`src/rtl/instr_fetch_unit.sv`:
```
// Instruction fetch unit: issues in-order instruction memory reads at the
// current PC and holds the results in a small circular queue toward decode.
// A queue entry is allocated when its request is granted, so queue occupancy
// also counts the requests still waiting for a response.
// A redirect flushes the queue. Responses that are still in flight at that
// point are counted in drop_cnt and thrown away when they arrive.
//
// Ports
//   Clk_Core     in   core clock (rising edge)
//   Rst_Core     in   synchronous active-high reset
//   Fetch_PC     in   current PC from the program counter
//   Redirect     in   branch/jump taken this cycle
//   Fetch_Stall  out  PC must hold this cycle
//   Imem_Req     out  memory read request
//   Imem_Addr    out  request address (= Fetch_PC)
//   Imem_Gnt     in   memory accepts the request this cycle
//   Imem_Rvalid  in   response valid (in order, latency >= 1)
//   Imem_Rdata   in   response instruction word
//   Instr_Valid  out  head entry valid toward decode
//   Instr_Data   out  head instruction word
//   Instr_PC     out  head instruction address
//   Instr_Ready  in   decode consumes the head entry
module instr_fetch_unit #(
   parameter int DWIDTH = 32,
   parameter int QDEPTH = 4
) (
   input  logic              Clk_Core,
   input  logic              Rst_Core,
   input  logic [DWIDTH-1:0] Fetch_PC,
   input  logic              Redirect,
   output logic              Fetch_Stall,
   output logic              Imem_Req,
   output logic [DWIDTH-1:0] Imem_Addr,
   input  logic              Imem_Gnt,
   input  logic              Imem_Rvalid,
   input  logic [DWIDTH-1:0] Imem_Rdata,
   output logic              Instr_Valid,
   output logic [DWIDTH-1:0] Instr_Data,
   output logic [DWIDTH-1:0] Instr_PC,
   input  logic              Instr_Ready
);

   localparam int AW = $clog2(QDEPTH);
   localparam int PW = AW + 1;

   logic [PW-1:0]     wr_ptr;
   logic [PW-1:0]     rd_ptr;
   logic [PW-1:0]     fill_ptr;   // oldest entry still waiting for data
   logic [PW-1:0]     drop_cnt;
   logic [PW-1:0]     drop_next;
   logic [PW-1:0]     outstanding;
   logic [PW-1:0]     outstanding_after;

   logic [DWIDTH-1:0] pc_q   [QDEPTH];
   logic [DWIDTH-1:0] data_q [QDEPTH];
   logic [QDEPTH-1:0] ok_q;

   logic [AW-1:0]     wr_idx;
   logic [AW-1:0]     rd_idx;
   logic [AW-1:0]     fill_idx;

   logic              q_empty;
   logic              q_full;
   logic              dropping;
   logic              alloc;
   logic              fill;
   logic              drop_dec;
   logic              pop;

   assign wr_idx   = wr_ptr[AW-1:0];
   assign rd_idx   = rd_ptr[AW-1:0];
   assign fill_idx = fill_ptr[AW-1:0];

   assign q_empty  = (rd_ptr == wr_ptr);
   assign q_full   = ((wr_ptr - rd_ptr) == PW'(QDEPTH));
   assign dropping = (drop_cnt != '0);

   assign Imem_Req    = !Rst_Core && !Redirect && !q_full && !dropping;
   assign Imem_Addr   = Fetch_PC;
   assign alloc       = Imem_Req && Imem_Gnt;
   assign Fetch_Stall = Rst_Core || (!alloc && !Redirect);

   assign Instr_Valid = !Rst_Core && !q_empty && ok_q[rd_idx];
   assign Instr_Data  = data_q[rd_idx];
   assign Instr_PC    = pc_q[rd_idx];
   // A pop in a redirect cycle is cancelled: the entry is flushed instead.
   assign pop         = Instr_Valid && Instr_Ready && !Redirect;

   assign fill        = Imem_Rvalid && !dropping && (fill_ptr != wr_ptr);
   assign drop_dec    = Imem_Rvalid && dropping;

   // Requests still in flight once this cycle's response has been applied.
   assign outstanding       = wr_ptr - fill_ptr;
   assign outstanding_after = outstanding - PW'(fill);

   // Adding to the running count (rather than overwriting it) keeps a second
   // redirect during a drop window from losing the earlier in-flight responses.
   always_comb begin
      drop_next = drop_cnt - PW'(drop_dec);
      if (Redirect) begin
         drop_next = drop_next + outstanding_after;
      end
   end

   always_ff @(posedge Clk_Core) begin
      if (Rst_Core) begin
         wr_ptr   <= '0;
         rd_ptr   <= '0;
         fill_ptr <= '0;
         drop_cnt <= '0;
         ok_q     <= '0;
      end else begin
         drop_cnt <= drop_next;
         if (Redirect) begin
            rd_ptr   <= wr_ptr;
            fill_ptr <= wr_ptr;
            ok_q     <= '0;
         end else begin
            // fill_idx and wr_idx differ whenever both fire: equal indices
            // with unequal pointers means full, which blocks allocation.
            if (fill) begin
               ok_q[fill_idx] <= 1'b1;
               fill_ptr       <= fill_ptr + PW'(1);
            end
            if (alloc) begin
               ok_q[wr_idx] <= 1'b0;
               wr_ptr       <= wr_ptr + PW'(1);
            end
            if (pop) begin
               rd_ptr <= rd_ptr + PW'(1);
            end
         end
      end
   end

   always_ff @(posedge Clk_Core) begin
      if (alloc) begin
         pc_q[wr_idx] <= Fetch_PC;
      end
      if (fill) begin
         data_q[fill_idx] <= Imem_Rdata;
      end
   end

   a_no_orphan_rvalid: assert property (@(posedge Clk_Core) disable iff (Rst_Core)
      !(Imem_Rvalid && !dropping && (fill_ptr == wr_ptr)));

   a_drop_bound: assert property (@(posedge Clk_Core) disable iff (Rst_Core)
      drop_cnt <= PW'(QDEPTH));

endmodule

```
`config.mk`:
```
export PLATFORM = ihp-sg13g2
export DESIGN_NAME = instr_fetch_unit
export DESIGN_NICKNAME = d
export VERILOG_FILES = /design/src/rtl/instr_fetch_unit.sv
export SDC_FILE = /design/constraint.sdc
export NUM_CORES = 1
export LEC_CHECK = 0
export ABC_AREA = 1
export BUFFER_PORTS_ARGS = -buffer_cell sg13g2_buf_2
export CORE_AREA = 22 22 251 254
export DETAILED_ROUTE_END_ITERATION = 12
export DIE_AREA = 0 0 273 276
export HOLD_SLACK_MARGIN = 0.03
export PLACE_DENSITY = 0.69
export SYNTH_ARGS = -nofsm -noshare
export SYNTH_HDL_FRONTEND = slang
export SYNTH_SLANG_ARGS = --single-unit
export TNS_END_PERCENT = 20
```
`constraint.sdc`:
```
create_clock -name Clk_Core -period 3.9 [get_ports Clk_Core]
set_input_delay 0.78 -clock Clk_Core [delete_from_list [all_inputs] [get_ports Clk_Core]]
set_output_delay 0.78 -clock Clk_Core [all_outputs]
set_load 0.02 [all_outputs]
```
After elaboration in Yosys (flattened, before gate mapping)
Memories as Yosys holds them, arrays and structs flattened. A register that Yosys moved wholly into a read port is not among the register bits.
Index checks and enable logic that the tools add are counted.
Storage, ports and cells
  bits in registers: 16
  bits in writable memories: 256
  word-level logic and storage cells: 76
  memories kept: 2
Cells by class
  add/subtract/negate cells: 8
  $lt $le $gt $ge: 5
  equality and inequality tests: 3
  mux-type cells: 23
  bitwise gates (word level): 4
  reductions and logical operators: 26
Memory list
  data_q: words 4, width 32, rd ports 1, clocked after Yosys merged registers in 1, wr ports 1, line 55  | logic [DWIDTH-1:0] data_q [QDEPTH];
  pc_q: words 4, width 32, rd ports 1, clocked after Yosys merged registers in 1, wr ports 1, line 54  | logic [DWIDTH-1:0] pc_q [QDEPTH];
Operator list (count)
  4-bit 2-to-1 mux: 4
  3-bit 2-to-1 mux: 5
  1-bit logical AND: 14
  3-bit by 1-bit adder with 3-bit output, second input constant: 3
  2-bit by 3-bit less-than comparator with 1-bit output, second input constant: 3
  2-bit 2-to-1 mux: 4
  1-bit 2-to-1 mux: 7
  1-bit logical NOT: 6
  3-bit by 1-bit subtractor with 3-bit output: 2
  3-bit subtractor: 2
  4-bit bitwise AND: 1
  1-bit demux with 2-bit select: 2
  2-bit by 1-bit greater-or-equal comparator with 1-bit output, second input constant: 2
  4-bit inverter: 1
  4-bit bitwise OR: 1
  2-bit nonzero test: 2
  3-bit adder: 1
  3-bit == test: 1
  3-bit == test, second input constant: 1
  3-bit inequality test: 1
  3-bit nonzero test: 1
  1-bit binary-select mux with 2-bit select: 1
  2-bit AND reduction: 1
  2-bit OR reduction: 1
  other kinds (2): 2

Depth between registers and ports, before layout
Gate-level depths: netlist of the first run.
  depth after elaboration: 10
  depth in mapped cells: 15

Least setup slack after synthesis of the first run
Ideal clock, no wire load.
  path type: input port to output port
  from: in Redirect
  to: out Fetch_Stall
  arrival: 1.536 ns
  slack: 1.584 ns
  cell stages on the path: 7
  cell sequence: buf_4 nor2_2 nand3_1 a21oi_1 nand2_1 inv_1 nor2_1
Between the ends
  cells in the longest elaborated chain, start to end: 8
Ends and longest elaborated chain
  start: declaration: line 30  | input logic Redirect,
  1-bit logical NOT: line 78  | assign Imem_Req = !Rst_Core && !Redirect && !q_full && !dropping;
  1-bit logical AND (3 in a row): line 78
  named net Imem_Req: line 32  | output logic Imem_Req,
  1-bit logical AND: line 80  | assign alloc = Imem_Req && Imem_Gnt;
  1-bit logical NOT: line 81  | assign Fetch_Stall = Rst_Core || (!alloc && !Redirect);
  1-bit logical AND: line 81
  1-bit logical OR: line 81
  end: declaration: line 31  | output logic Fetch_Stall,
The timed path passes the listed nets, and every way through them passes these cells.

==> results.toml, run 1 <==
[clock_tree]
worst_skew_pair.late_latency_ns = 0.31
cts_sinks = 274
cts.repair_timing.setup_buffer_count = 0
post_cts.resized_instances = 0
tritoncts_clock_tree = "built"
postCtsHoldBufs = 0
cts_max_path_buffers = 3
cts_root_buffer = "buf_8"
clk_transition_reported_paths_ns = 0.03
cts-buffers-inserted = 44
cts_htree_levels = 3

[global_route]
overflow = 0
grt_pass1_vias = 11200
grt_antenna_before_repair = 0
first_pass_grt_wire_length_um = 70300
grt.total_usage_pct = 7.72
maximum_number_of_pins_on_one_net_before_global_route_repair = 9

[yosys]
ys_seq_area_share_pct = 57.9
post_synth.cell_area_avg_sq_um = 15.8
syn_area_sq_um = 23200
netlist-cell-type-count = 27
count_of_warnings_emitted_by_yosys = 1
postSynthCellCount = 1465
yosys_register_bits = 274

[timing]
setup-violations-final = 0
max_freq_ghz = 0.382
timing.final.hold_violations = 0
setup_total_negative_slack_ns = 0
max_slew.worst_pin.slew_ns = 0.467
clock_tree_skew_after_final_layout_ns = 0.00956
grt_setup_unrepaired = "false"
final_min_period_over_clock_period_pct = 67.1
min_period_ns = 2.62
slew_viol_final = 0
drv_fanout = 0
relSlewSlack_pct = 81.4

[pwr]
net_switching_power_figure_mw = 1.69
power_frac_clock_pct = 30.4
internal-power_mw = 6.63
power_density_nw_per_um2 = 290
p_leak_nw = 1650
power_switching_share_pct = 20.3
vdd_ir_drop_max_v = 0.00557
comb_power_share_pct = 13.5
p_seq_share_pct = 56.0

[worst_setup_path]
timing.critical_path.arrival_ns = 1.84
worst-endpoint-required_ns = 3.12
cp-end-kind = "primary output"
critical_path_class = "flip-flop to primary output"
worst_setup_path_start_kind = "flip-flop"
worst_path_fanout_max = 8

[min_path]
holdCritPathClass = "flip-flop to flip-flop"

[placement]
routabilityCongestion = 0.542
buffer_ports.inserted = 168
dpl.hpwl_um = 35200
place_inst = 1909

[cells_and_area]
design.final.nets = 2025
synthToLayoutAreaGrowth_pct = 23.5
antenna_cells_inserted = 0
number_of_cells_in_the_finished_layout_apart_from_fillers = 1959
final_layout_size_suffix_gt1_share_pct = 11.7

[drt]
detailedRoute.firstIterationViolations = 471
via_count = 10600
drtPass1Iterations = 4
length_of_routed_metal4_wiring_um = 444
final_antenna_net_count = 0
wl_metal2_um = 24000
remaining_drc_errors = 0
post_drt_via_cell_ratio = 5.43
metal3RoutedLength_um = 20200
routed_wl_um = 44700
wl_per_cell_um = 22.8

[floorplan]
chipHeight_um = 276
dieWidth_um = 273
die-area_sq_um = 75300
io-pin-count = 169
initial_standard_cell_utilization_of_the_core_pct = 44.0
floorplan.core_area_sq_um = 52700
nWellTaps = 0
floorplan.rows = 61

[outcome]
run_status = "completed"

[job]
maxCapViolCount = 0
## sequential cells by signal, indices dropped and copies added, names as in the netlist, named ones only
name / cells
wr_ptr: 3
rd_ptr: 3
data_q: 128
fill_ptr: 3
drop_cnt: 3
ok_q: 4
pc_q: 128
## placed cells by master, fill, tap and decap left out, drive strengths merged
master,n
a22oi,67
a21oi,305
nor2b,2
nor2,186
nor3,6
xnor2,7
dfrbpq,274
and2,1
a21o,1
tiehi,274
nand3,9
inv,92
buf,362
a221oi,1
xor2,2
o21ai,110
nand2b,2
nand2,258
## power by group through the flow
| stage | Sequential [mW] | Combinational (mW) | Clock, mW |
|---|---|---|---|
| final | 4.66 | 1.13 | 2.53 |
| after global routing | 4.69 | 1.27 | 2.66 |
| after CTS | 4.66 | 1.15 | 2.56 |
| after detailed placement | 4.69 | 1.14 | 0 |
| after global placement | 4.68 | 1.11 | 0 |
| after floorplan | 4.63 | 0.720 | 0 |
## cells in the mapped netlist
library cell / count / area, sq um
a21oi_1: 304 / 2760
dfrbpq_1: 274 / 13400
nand2_1: 255 / 1850
nor2_1: 182 / 1320
o21ai_1: 110 / 998
buf_1: 93 / 675
inv_1: 91 / 495
a22oi_1: 67 / 727
buf_2: 41 / 372
nand3_1: 9 / 81.6
xnor2_1: 7 / 102
nor3_1: 6 / 54.4
buf_4: 4 / 58.1
nor2_2: 4 / 43.5
buf_8: 3 / 70.8
nand2_2: 3 / 32.7
xor2_1: 2 / 29.0
a21o_1: 1 / 12.7
a21oi_2: 1 / 14.5
a221oi_1: 1 / 14.5
and2_1: 1 / 9.07
inv_2: 1 / 7.26
nand2b_1: 1 / 9.07
nand2b_2: 1 / 14.5
nor2b_1: 1 / 9.07
nor2b_2: 1 / 12.7
tiehi: 1 / 7.26
## stage by stage
step	hold WS [ns]	power [mW]	worst slack, ns	area, sq um	util [%]
after floorplan	0.268	5.35	1.58	25200	-
after global placement	0.277	5.79	1.40	26600	50.5
after detailed placement	0.282	5.83	1.29	26600	50.5
after CTS	0.290	8.37	1.19	28700	54.4
after global routing	0.300	8.61	1.00	28700	54.4
final	0.285	8.32	1.28	28700	54.4
## critical path, cell delays in order, from the launching register on
cell and delay (ns):
dfrbpq_1 0.23, inv_1 0.18, buf_1 0.22, buf_1 0.20, buf_1 0.17, buf_1 0.19, nand2_1 0.08, a22oi_1 0.13
buf_2 0.14
## cell type report
type	count	area, sq um
Fill cell	2969	24000
Sequential cell	274	13400
Multi-Input combinational cell	957	8100
Timing Repair Buffer	312	2570
Clock buffer	50	2070
Tie cell	274	1990
Inverter	92	503
## metal layers
layer	share of wire, %	global-route usage, %	up-vias
Metal1	-	-	5757
Metal2	54	18.6	4780
Metal3	45	12.8	104
Metal4	0.99	0.00570	0
Metal5	0	0	-
## final timing paths
path                                from                   end  slack, ns  depth (start not counted)
setup / recovery               flip-flop        Instr_Data[18]       1.28                          8
hold / removal      pc_q[2][0]$_DFFE_PP_  pc_q[2][0]$_DFFE_PP_       0.28                          2
setup reg to reg  wr_ptr[1]$_SDFFE_PP0P_  pc_q[3][4]$_DFFE_PP_       1.79                         14
hold reg to reg     pc_q[2][0]$_DFFE_PP_  pc_q[2][0]$_DFFE_PP_       0.28                          2
## logic make-up after synthesis
family / share of synthesized area [%]
and+or+nand+nor: 14.8
xor gates and xnor gates: 0.563
AOI/OAI and AO/OA: 19.5
other: 0.0313
DFF: 57.9
buffers and inverters: 7.23
Power figures use the tool's default switching activity.
==> run 2, diff against run 1 <==
--- a/config.mk
+++ b/config.mk
@@ -5,13 +5,13 @@
 export SDC_FILE = /design/constraint.sdc
 export NUM_CORES = 1
 export LEC_CHECK = 0
-export ABC_AREA = 1
+export ABC_AREA = 0
 export BUFFER_PORTS_ARGS = -buffer_cell sg13g2_buf_2
-export CORE_AREA = 22 22 251 254
+export CORE_AREA = 22 22 249 252
 export DETAILED_ROUTE_END_ITERATION = 12
-export DIE_AREA = 0 0 273 276
+export DIE_AREA = 0 0 271 274
 export HOLD_SLACK_MARGIN = 0.03
-export PLACE_DENSITY = 0.69
+export PLACE_DENSITY = 0.7
 export SYNTH_ARGS = -nofsm -noshare
 export SYNTH_HDL_FRONTEND = slang
 export SYNTH_SLANG_ARGS = --single-unit
==> constraint.sdc (replaced) <==
create_clock -name Clk_Core -period 2.7 [get_ports Clk_Core]
set_input_delay 0.54 -clock Clk_Core [delete_from_list [all_inputs] [get_ports Clk_Core]]
set_output_delay 0.54 -clock Clk_Core [all_outputs]
set_load 0.02 [all_outputs]
==> results.toml, run 2 <==
[timing]
grt_setup_unrepaired = "false"
drv_fanout = 0
slew_viol_final = 0
relSlewSlack_pct = 85.3
timing.final.hold_violations = 0
setup_total_negative_slack_ns = 0
setup-violations-final = 0
max_slew.worst_pin.slew_ns = 0.368
clock_tree_skew_after_final_layout_ns = 0.0106
final_min_period_over_clock_period_pct = 81.6
min_period_ns = 2.20
max_freq_ghz = 0.454

[outcome]
run_status = "completed"

[floorplan]
floorplan.rows = 60
io-pin-count = 169
dieWidth_um = 271
die-area_sq_um = 74300
nWellTaps = 0
floorplan.core_area_sq_um = 51400
initial_standard_cell_utilization_of_the_core_pct = 44.5
chipHeight_um = 274

[cells_and_area]
filler_cell_count = 2597
antenna_cells_inserted = 0
sequential_cell_area_sq_um = 13400
design.final.nets = 1336
number_of_cells_in_the_finished_layout_apart_from_fillers = 1270
synthToLayoutAreaGrowth_pct = 21.8
layout_common_cells = "dfrbpq_1, tiehi, mux2_1, buf_2, mux4_1"
area_of_the_multi_input_gates_sq_um = 8340
final_layout_size_suffix_gt1_share_pct = 19.1
biggestRegsByFlops = "data_q x128, pc_q x128, ok_q x4"

[clock_tree]
clk_transition_reported_paths_ns = 0.03
postCtsHoldBufs = 0
cts_htree_levels = 3
cts_max_path_buffers = 3
worst_skew_pair.late_latency_ns = 0.30
cts-buffers-inserted = 44
cts_sinks = 274
tritoncts_clock_tree = "built"
cts_root_buffer = "buf_8"
post_cts.resized_instances = 0
cts.repair_timing.setup_buffer_count = 0

[global_route]
maximum_number_of_pins_on_one_net_before_global_route_repair = 9
grt_antenna_before_repair = 0
grt.total_usage_pct = 6.81
first_pass_grt_wire_length_um = 59400
grt_pass1_vias = 8196
overflow = 0

[yosys]
cell_types_with_the_largest_area_share_after_synthesis = "dfrbpq_1, mux2_1, mux4_1"
yosys_register_bits = 274
most_frequent_cells_after_synthesis = "dfrbpq_1, mux2_1, mux4_1"
yosys.area.top_type_share_pct = 58.7
syn_area_sq_um = 22900
netlist.top_cell.by_area = "dfrbpq_1"
ys_seq_area_share_pct = 58.7
postSynthCellCount = 804
count_of_warnings_emitted_by_yosys = 1
synth_most_common_cell = "dfrbpq_1"
post_synth.cell_area_avg_sq_um = 28.4
netlist-cell-type-count = 36
ys.flop_type = "dfrbpq_1"

[drt]
drtPass1Iterations = 4
metal3RoutedLength_um = 17400
post_drt_via_cell_ratio = 5.62
remaining_drc_errors = 0
wl_metal2_um = 21000
length_of_routed_metal4_wiring_um = 232
via_count = 7133
routed_wl_um = 38600
wl_per_cell_um = 30.4
detailedRoute.firstIterationViolations = 236
final_antenna_net_count = 0

[worst_setup_path]
timing.critical_path.mode_cell = "buf_1"
regToRegStartpoint = "wr_ptr[1]$_SDFFE_PP0P_"
worst_setup_path_start_kind = "flip-flop"
cp-end-kind = "primary output"
crit_path_top_delay_cell = "buf_1"
worst-endpoint-required_ns = 2.16
setup.reg_to_reg.worst_slack_ns = 0.75
cp_cell_sequence = "buf_1 > buf_1 > mux4_1 > buf_2"
worstReg2RegEnd = "pc_q[3][16]$_DFFE_PP_"
timing.critical_path.arrival_ns = 1.66
critical_path_class = "flip-flop to primary output"
critical_path.max_stage_delay_ns = 0.34
worst_path_fanout_max = 7
worstRegToRegCells = 9

[placement]
buffer_ports.inserted = 168
dpl.hpwl_um = 29100
place_inst = 1220
routabilityCongestion = 0.516

[pwr]
p_leak_nw = 1670
power_density_nw_per_um2 = 472
vdd_ir_drop_max_v = 0.0162

[min_path]
hold_path_startpoint = "ok_q[1]$_SDFF_PP0_"
whs_path_depth = 2
holdCritPathClass = "flip-flop to flip-flop"
sink_of_the_worst_hold_path = "ok_q[1]$_SDFF_PP0_"

[job]
maxCapViolCount = 0
==> run 2: report_power, final <==
part,internal [mW],switching (mW),total (mW)
Clock,2.44,1.21,3.65
Combinational,1.20,0.855,2.06
Sequential,7.07,0.381,7.46
==> run 2: final cells by class <==
type / instances / share of cell area, %
clock buffers: 50 / 7.44
inverters: 7 / 0.143
multi-input cells: 433 / 29.9
flip-flops and latches: 274 / 48.2
tie cells: 274 / 7.14
repair buffers: 232 / 7.20
==> run 2: worst max-delay path by stage <==
stage	from	endpoint	slack, ns	cells past startpoint
6_report	flip-flop	Instr_Data[27]	0.50	4
5_1_grt	flip-flop	Instr_Data[27]	0.31	4
4_1_cts	flip-flop	Instr_Data[27]	0.40	4
3_5_place_dp	Redirect	pc_q[3][15]$_DFFE_PP_	0.67	6
3_3_place_gp	Redirect	pc_q[3][14]$_DFFE_PP_	0.73	6
2_1_floorplan	flip-flop	Instr_Data[10]	1.04	3
==> run 2: kinds of logic (layout without fill, tap and decap cells) <==
group                     after synthesis  count (layout)  synth area share, %
and+or+nand+nor                        64              64                 2.82
buffers and inverters                  96             289                 4.83
other                                   1             274               0.0317
xor gates and xnor gates               15              15                0.952
AOI/OAI and AO/OA                      30              30                 1.28
DFF                                   274             274                 58.7
muxes                                 324             324                 31.4
==> run 2: worst max-delay path, delay by kind of cell, from the launching register on <==
family,cells,cell delay [ns]
flops,1,0.31
mux,1,0.33
buf+inv,3,0.71
==> run 2: metrics by stage <==
step	setup WS [ns]	util (%)	hold WS [ns]	instance area, sq um	total power, mW
detailed placement	0.674	50.2	0.306	25800	9.59
floorplan	1.04	-	0.266	24900	8.87
finish	0.497	54.2	0.313	27900	13.2
global placement	0.731	50.2	0.308	25800	9.55
CTS	0.399	54.2	0.311	27900	13.3
global route	0.315	54.2	0.320	27900	13.6
==> run 2: layer usage <==
layer   vias up  GRT usage, %  part of all wire [%]
Metal5        -             0                 0.016
Metal2     3228          16.5                    54
Metal3       38          11.2                    45
Metal1     3865             -                     -
Metal4        2             0                  0.60
==> run 3, diff against run 2 <==
--- a/config.mk
+++ b/config.mk
@@ -5,13 +5,13 @@
 export SDC_FILE = /design/constraint.sdc
 export NUM_CORES = 1
 export LEC_CHECK = 0
-export ABC_AREA = 0
+export ABC_AREA = 1
 export BUFFER_PORTS_ARGS = -buffer_cell sg13g2_buf_2
-export CORE_AREA = 22 22 249 252
+export CORE_AREA = 22 22 251 254
 export DETAILED_ROUTE_END_ITERATION = 12
-export DIE_AREA = 0 0 271 274
+export DIE_AREA = 0 0 273 276
 export HOLD_SLACK_MARGIN = 0.03
-export PLACE_DENSITY = 0.7
+export PLACE_DENSITY = 0.72
 export SYNTH_ARGS = -nofsm -noshare
 export SYNTH_HDL_FRONTEND = slang
 export SYNTH_SLANG_ARGS = --single-unit
==> constraint.sdc (replaced) <==
create_clock -name Clk_Core -period 1.8 [get_ports Clk_Core]
set_input_delay 0.36 -clock Clk_Core [delete_from_list [all_inputs] [get_ports Clk_Core]]
set_output_delay 0.36 -clock Clk_Core [all_outputs]
set_load 0.02 [all_outputs]
==> results.toml, run 3 (same netlist as run 1, synthesis figures left out) <==
[outcome]
run_status = "completed"

[timing]
drv_fanout = 0
post-route-worst-setup-slack_ns = 0.116
final_min_period_over_clock_period_pct = 93.5
slew_viol_final = 0
setup-violations-final = 0
min_period_ns = 1.68
grt_setup_unrepaired = "false"
relSlewSlack_pct = 91.2
setup_total_negative_slack_ns = 0
max_freq_ghz = 0.594
max_slew.worst_pin.slew_ns = 0.220
clock_tree_skew_after_final_layout_ns = 0.00904
timing.final.hold_violations = 0

[cells_and_area]
area_of_the_multi_input_gates_sq_um = 8100
biggestRegsByFlops = "data_q x128, pc_q x128, ok_q x4"
synthToLayoutAreaGrowth_pct = 26.8
antenna_cells_inserted = 0
mostFrequentLayoutCell = "a21oi_1"
sequential_cell_area_sq_um = 13400
design.final.nets = 2065
layout_common_cells = "a21oi_1, tiehi, dfrbpq_1, nand2_1, buf_2"
filler_cell_count = 2948
final_layout_size_suffix_gt1_share_pct = 15.0

[drt]
via_count = 10800
drtPass1Iterations = 5
detailedRoute.firstIterationViolations = 429
post_drt_via_cell_ratio = 5.39
wl_per_cell_um = 23.5
final_antenna_net_count = 0
remaining_drc_errors = 0
routed_wl_um = 47000

[worst_setup_path]
crit_path_top_delay_cell = "dfrbpq_1"
critical_path.max_stage_delay_ns = 0.26
worst_setup_path_start_kind = "flip-flop"
path_buf_inv = 3
critical_path_class = "flip-flop to primary output"
cp_cell_sequence = "inv_2 > a22oi_1 > and2_1 > a21oi_1 > nand2_1 > inv_2 > nor2_2 > buf_2"
worst_setup_path_startpoint = "wr_ptr[0]$_SDFFE_PP0P_"
cp-end-kind = "primary output"
timing.critical_path.arrival_ns = 1.32
regToRegStartpoint = "wr_ptr[0]$_SDFFE_PP0P_"
worst_path_fanout_max = 7
critical_path.top_delay_family = "simple AND/OR/NAND/NOR gates"
timing.critical_path.mode_cell = "inv_2"
worst-endpoint-required_ns = 1.44

[pwr]
p_leak_nw = 1610
power_density_nw_per_um2 = 614
p_total_mw = 18.1
vdd_ir_drop_max_v = 0.0108

[min_path]
holdCritPathClass = "input pin to flip-flop"
hold_path_startpoint = "Imem_Rdata[2]"

[floorplan]
floorplan.rows = 61
io-pin-count = 169
dieWidth_um = 273
nWellTaps = 0
die-area_sq_um = 75300
initial_standard_cell_utilization_of_the_core_pct = 44.0
floorplan.core_area_sq_um = 52700
chipHeight_um = 276

[clock_tree]
cts.repair_timing.setup_buffer_count = 0
worst_skew_pair.late_latency_ns = 0.31
tritoncts_clock_tree = "built"
cts_root_buffer = "buf_8"
cts_max_path_buffers = 3
cts_sinks = 274
clk_transition_reported_paths_ns = 0.03
cts_htree_levels = 3
cts-buffers-inserted = 44

[placement]
routabilityCongestion = 0.544
detailedPlace.worstSlack_ns = 0.121
buffer_ports.inserted = 168
dpl.hpwl_um = 37200

[global_route]
overflow = 0
grt.total_usage_pct = 8.13
first_pass_grt_wire_length_um = 73800
grt_antenna_before_repair = 0
grt_pass1_vias = 11300
maximum_number_of_pins_on_one_net_before_global_route_repair = 9

[job]
maxCapViolCount = 0
==> run 3: changes by cell type in the layout (fill, tap and decap cells not counted), sizes merged, moves of 64 or more <==
cell / delta
buf: +120
inv: +85
a21oi: +291
mux2: -259
a22oi: +64
nand2: +247
o21ai: +99
mux4: -65
nor2: +175
==> run 3: what timing repair did <==
action / 4_1_cts / 5_1_grt
gates resized for setup: 15 / 11
hold buffers: 0 / 0
setup endpoints to repair: 46 / 53
==> run 3: routing by layer <==
layer | GRT usage (%) | part of all wire [%] | routed length (um)
Metal5 | 0 | 0 | 0
Metal4 | 0 | 1.2 | 569
Metal3 | 13.1 | 44 | 20600
Metal2 | 20.0 | 55 | 25800
==> run 3: final timing paths <==
check / depth (start not counted) / endpoint / slack (ns)
hold reg to reg: 2 / pc_q[0][14]$_DFFE_PP_ / 0.29
hold / removal: 3 / data_q[0][2]$_DFFE_PP_ / 0.28
setup / recovery: 8 / Fetch_Stall / 0.12
setup reg to reg: 13 / pc_q[3][23]$_DFFE_PP_ / 0.18
==> run 3: per-stage QoR <==
step / area, sq um / cells / util [%] / hold WS, ns
2_1_floorplan: 25200 / 1738 / - / 0.268
3_3_place_gp: 27300 / 1949 / 51.8 / 0.277
3_5_place_dp: 27300 / 1949 / 51.8 / 0.281
4_1_cts: 29400 / 1999 / 55.8 / 0.255
5_1_grt: 29400 / 1999 / 55.8 / 0.254
6_report: 29400 / 1999 / 55.8 / 0.281
==> run 3: cell type report <==
class	count	area share (%)
Clock buffer	50	7.04
Tie cell	274	6.76
Timing Repair Buffer	352	11.3
Multi-Input combinational cell	957	27.5
Sequential cell	274	45.6
Inverter	92	1.75
==> run 3: tightest hold or removal path, stage by stage <==
cell and delay, ns:
buf_2 0.06, inv_1 0.07, a21oi_1 0.07
==> run 3: where the power goes <==
group          switching, mW  internal (mW)  total (mW)
registers              0.365           9.73        10.1
clock network           1.82           3.66        5.48
logic                   1.49          0.993        2.48
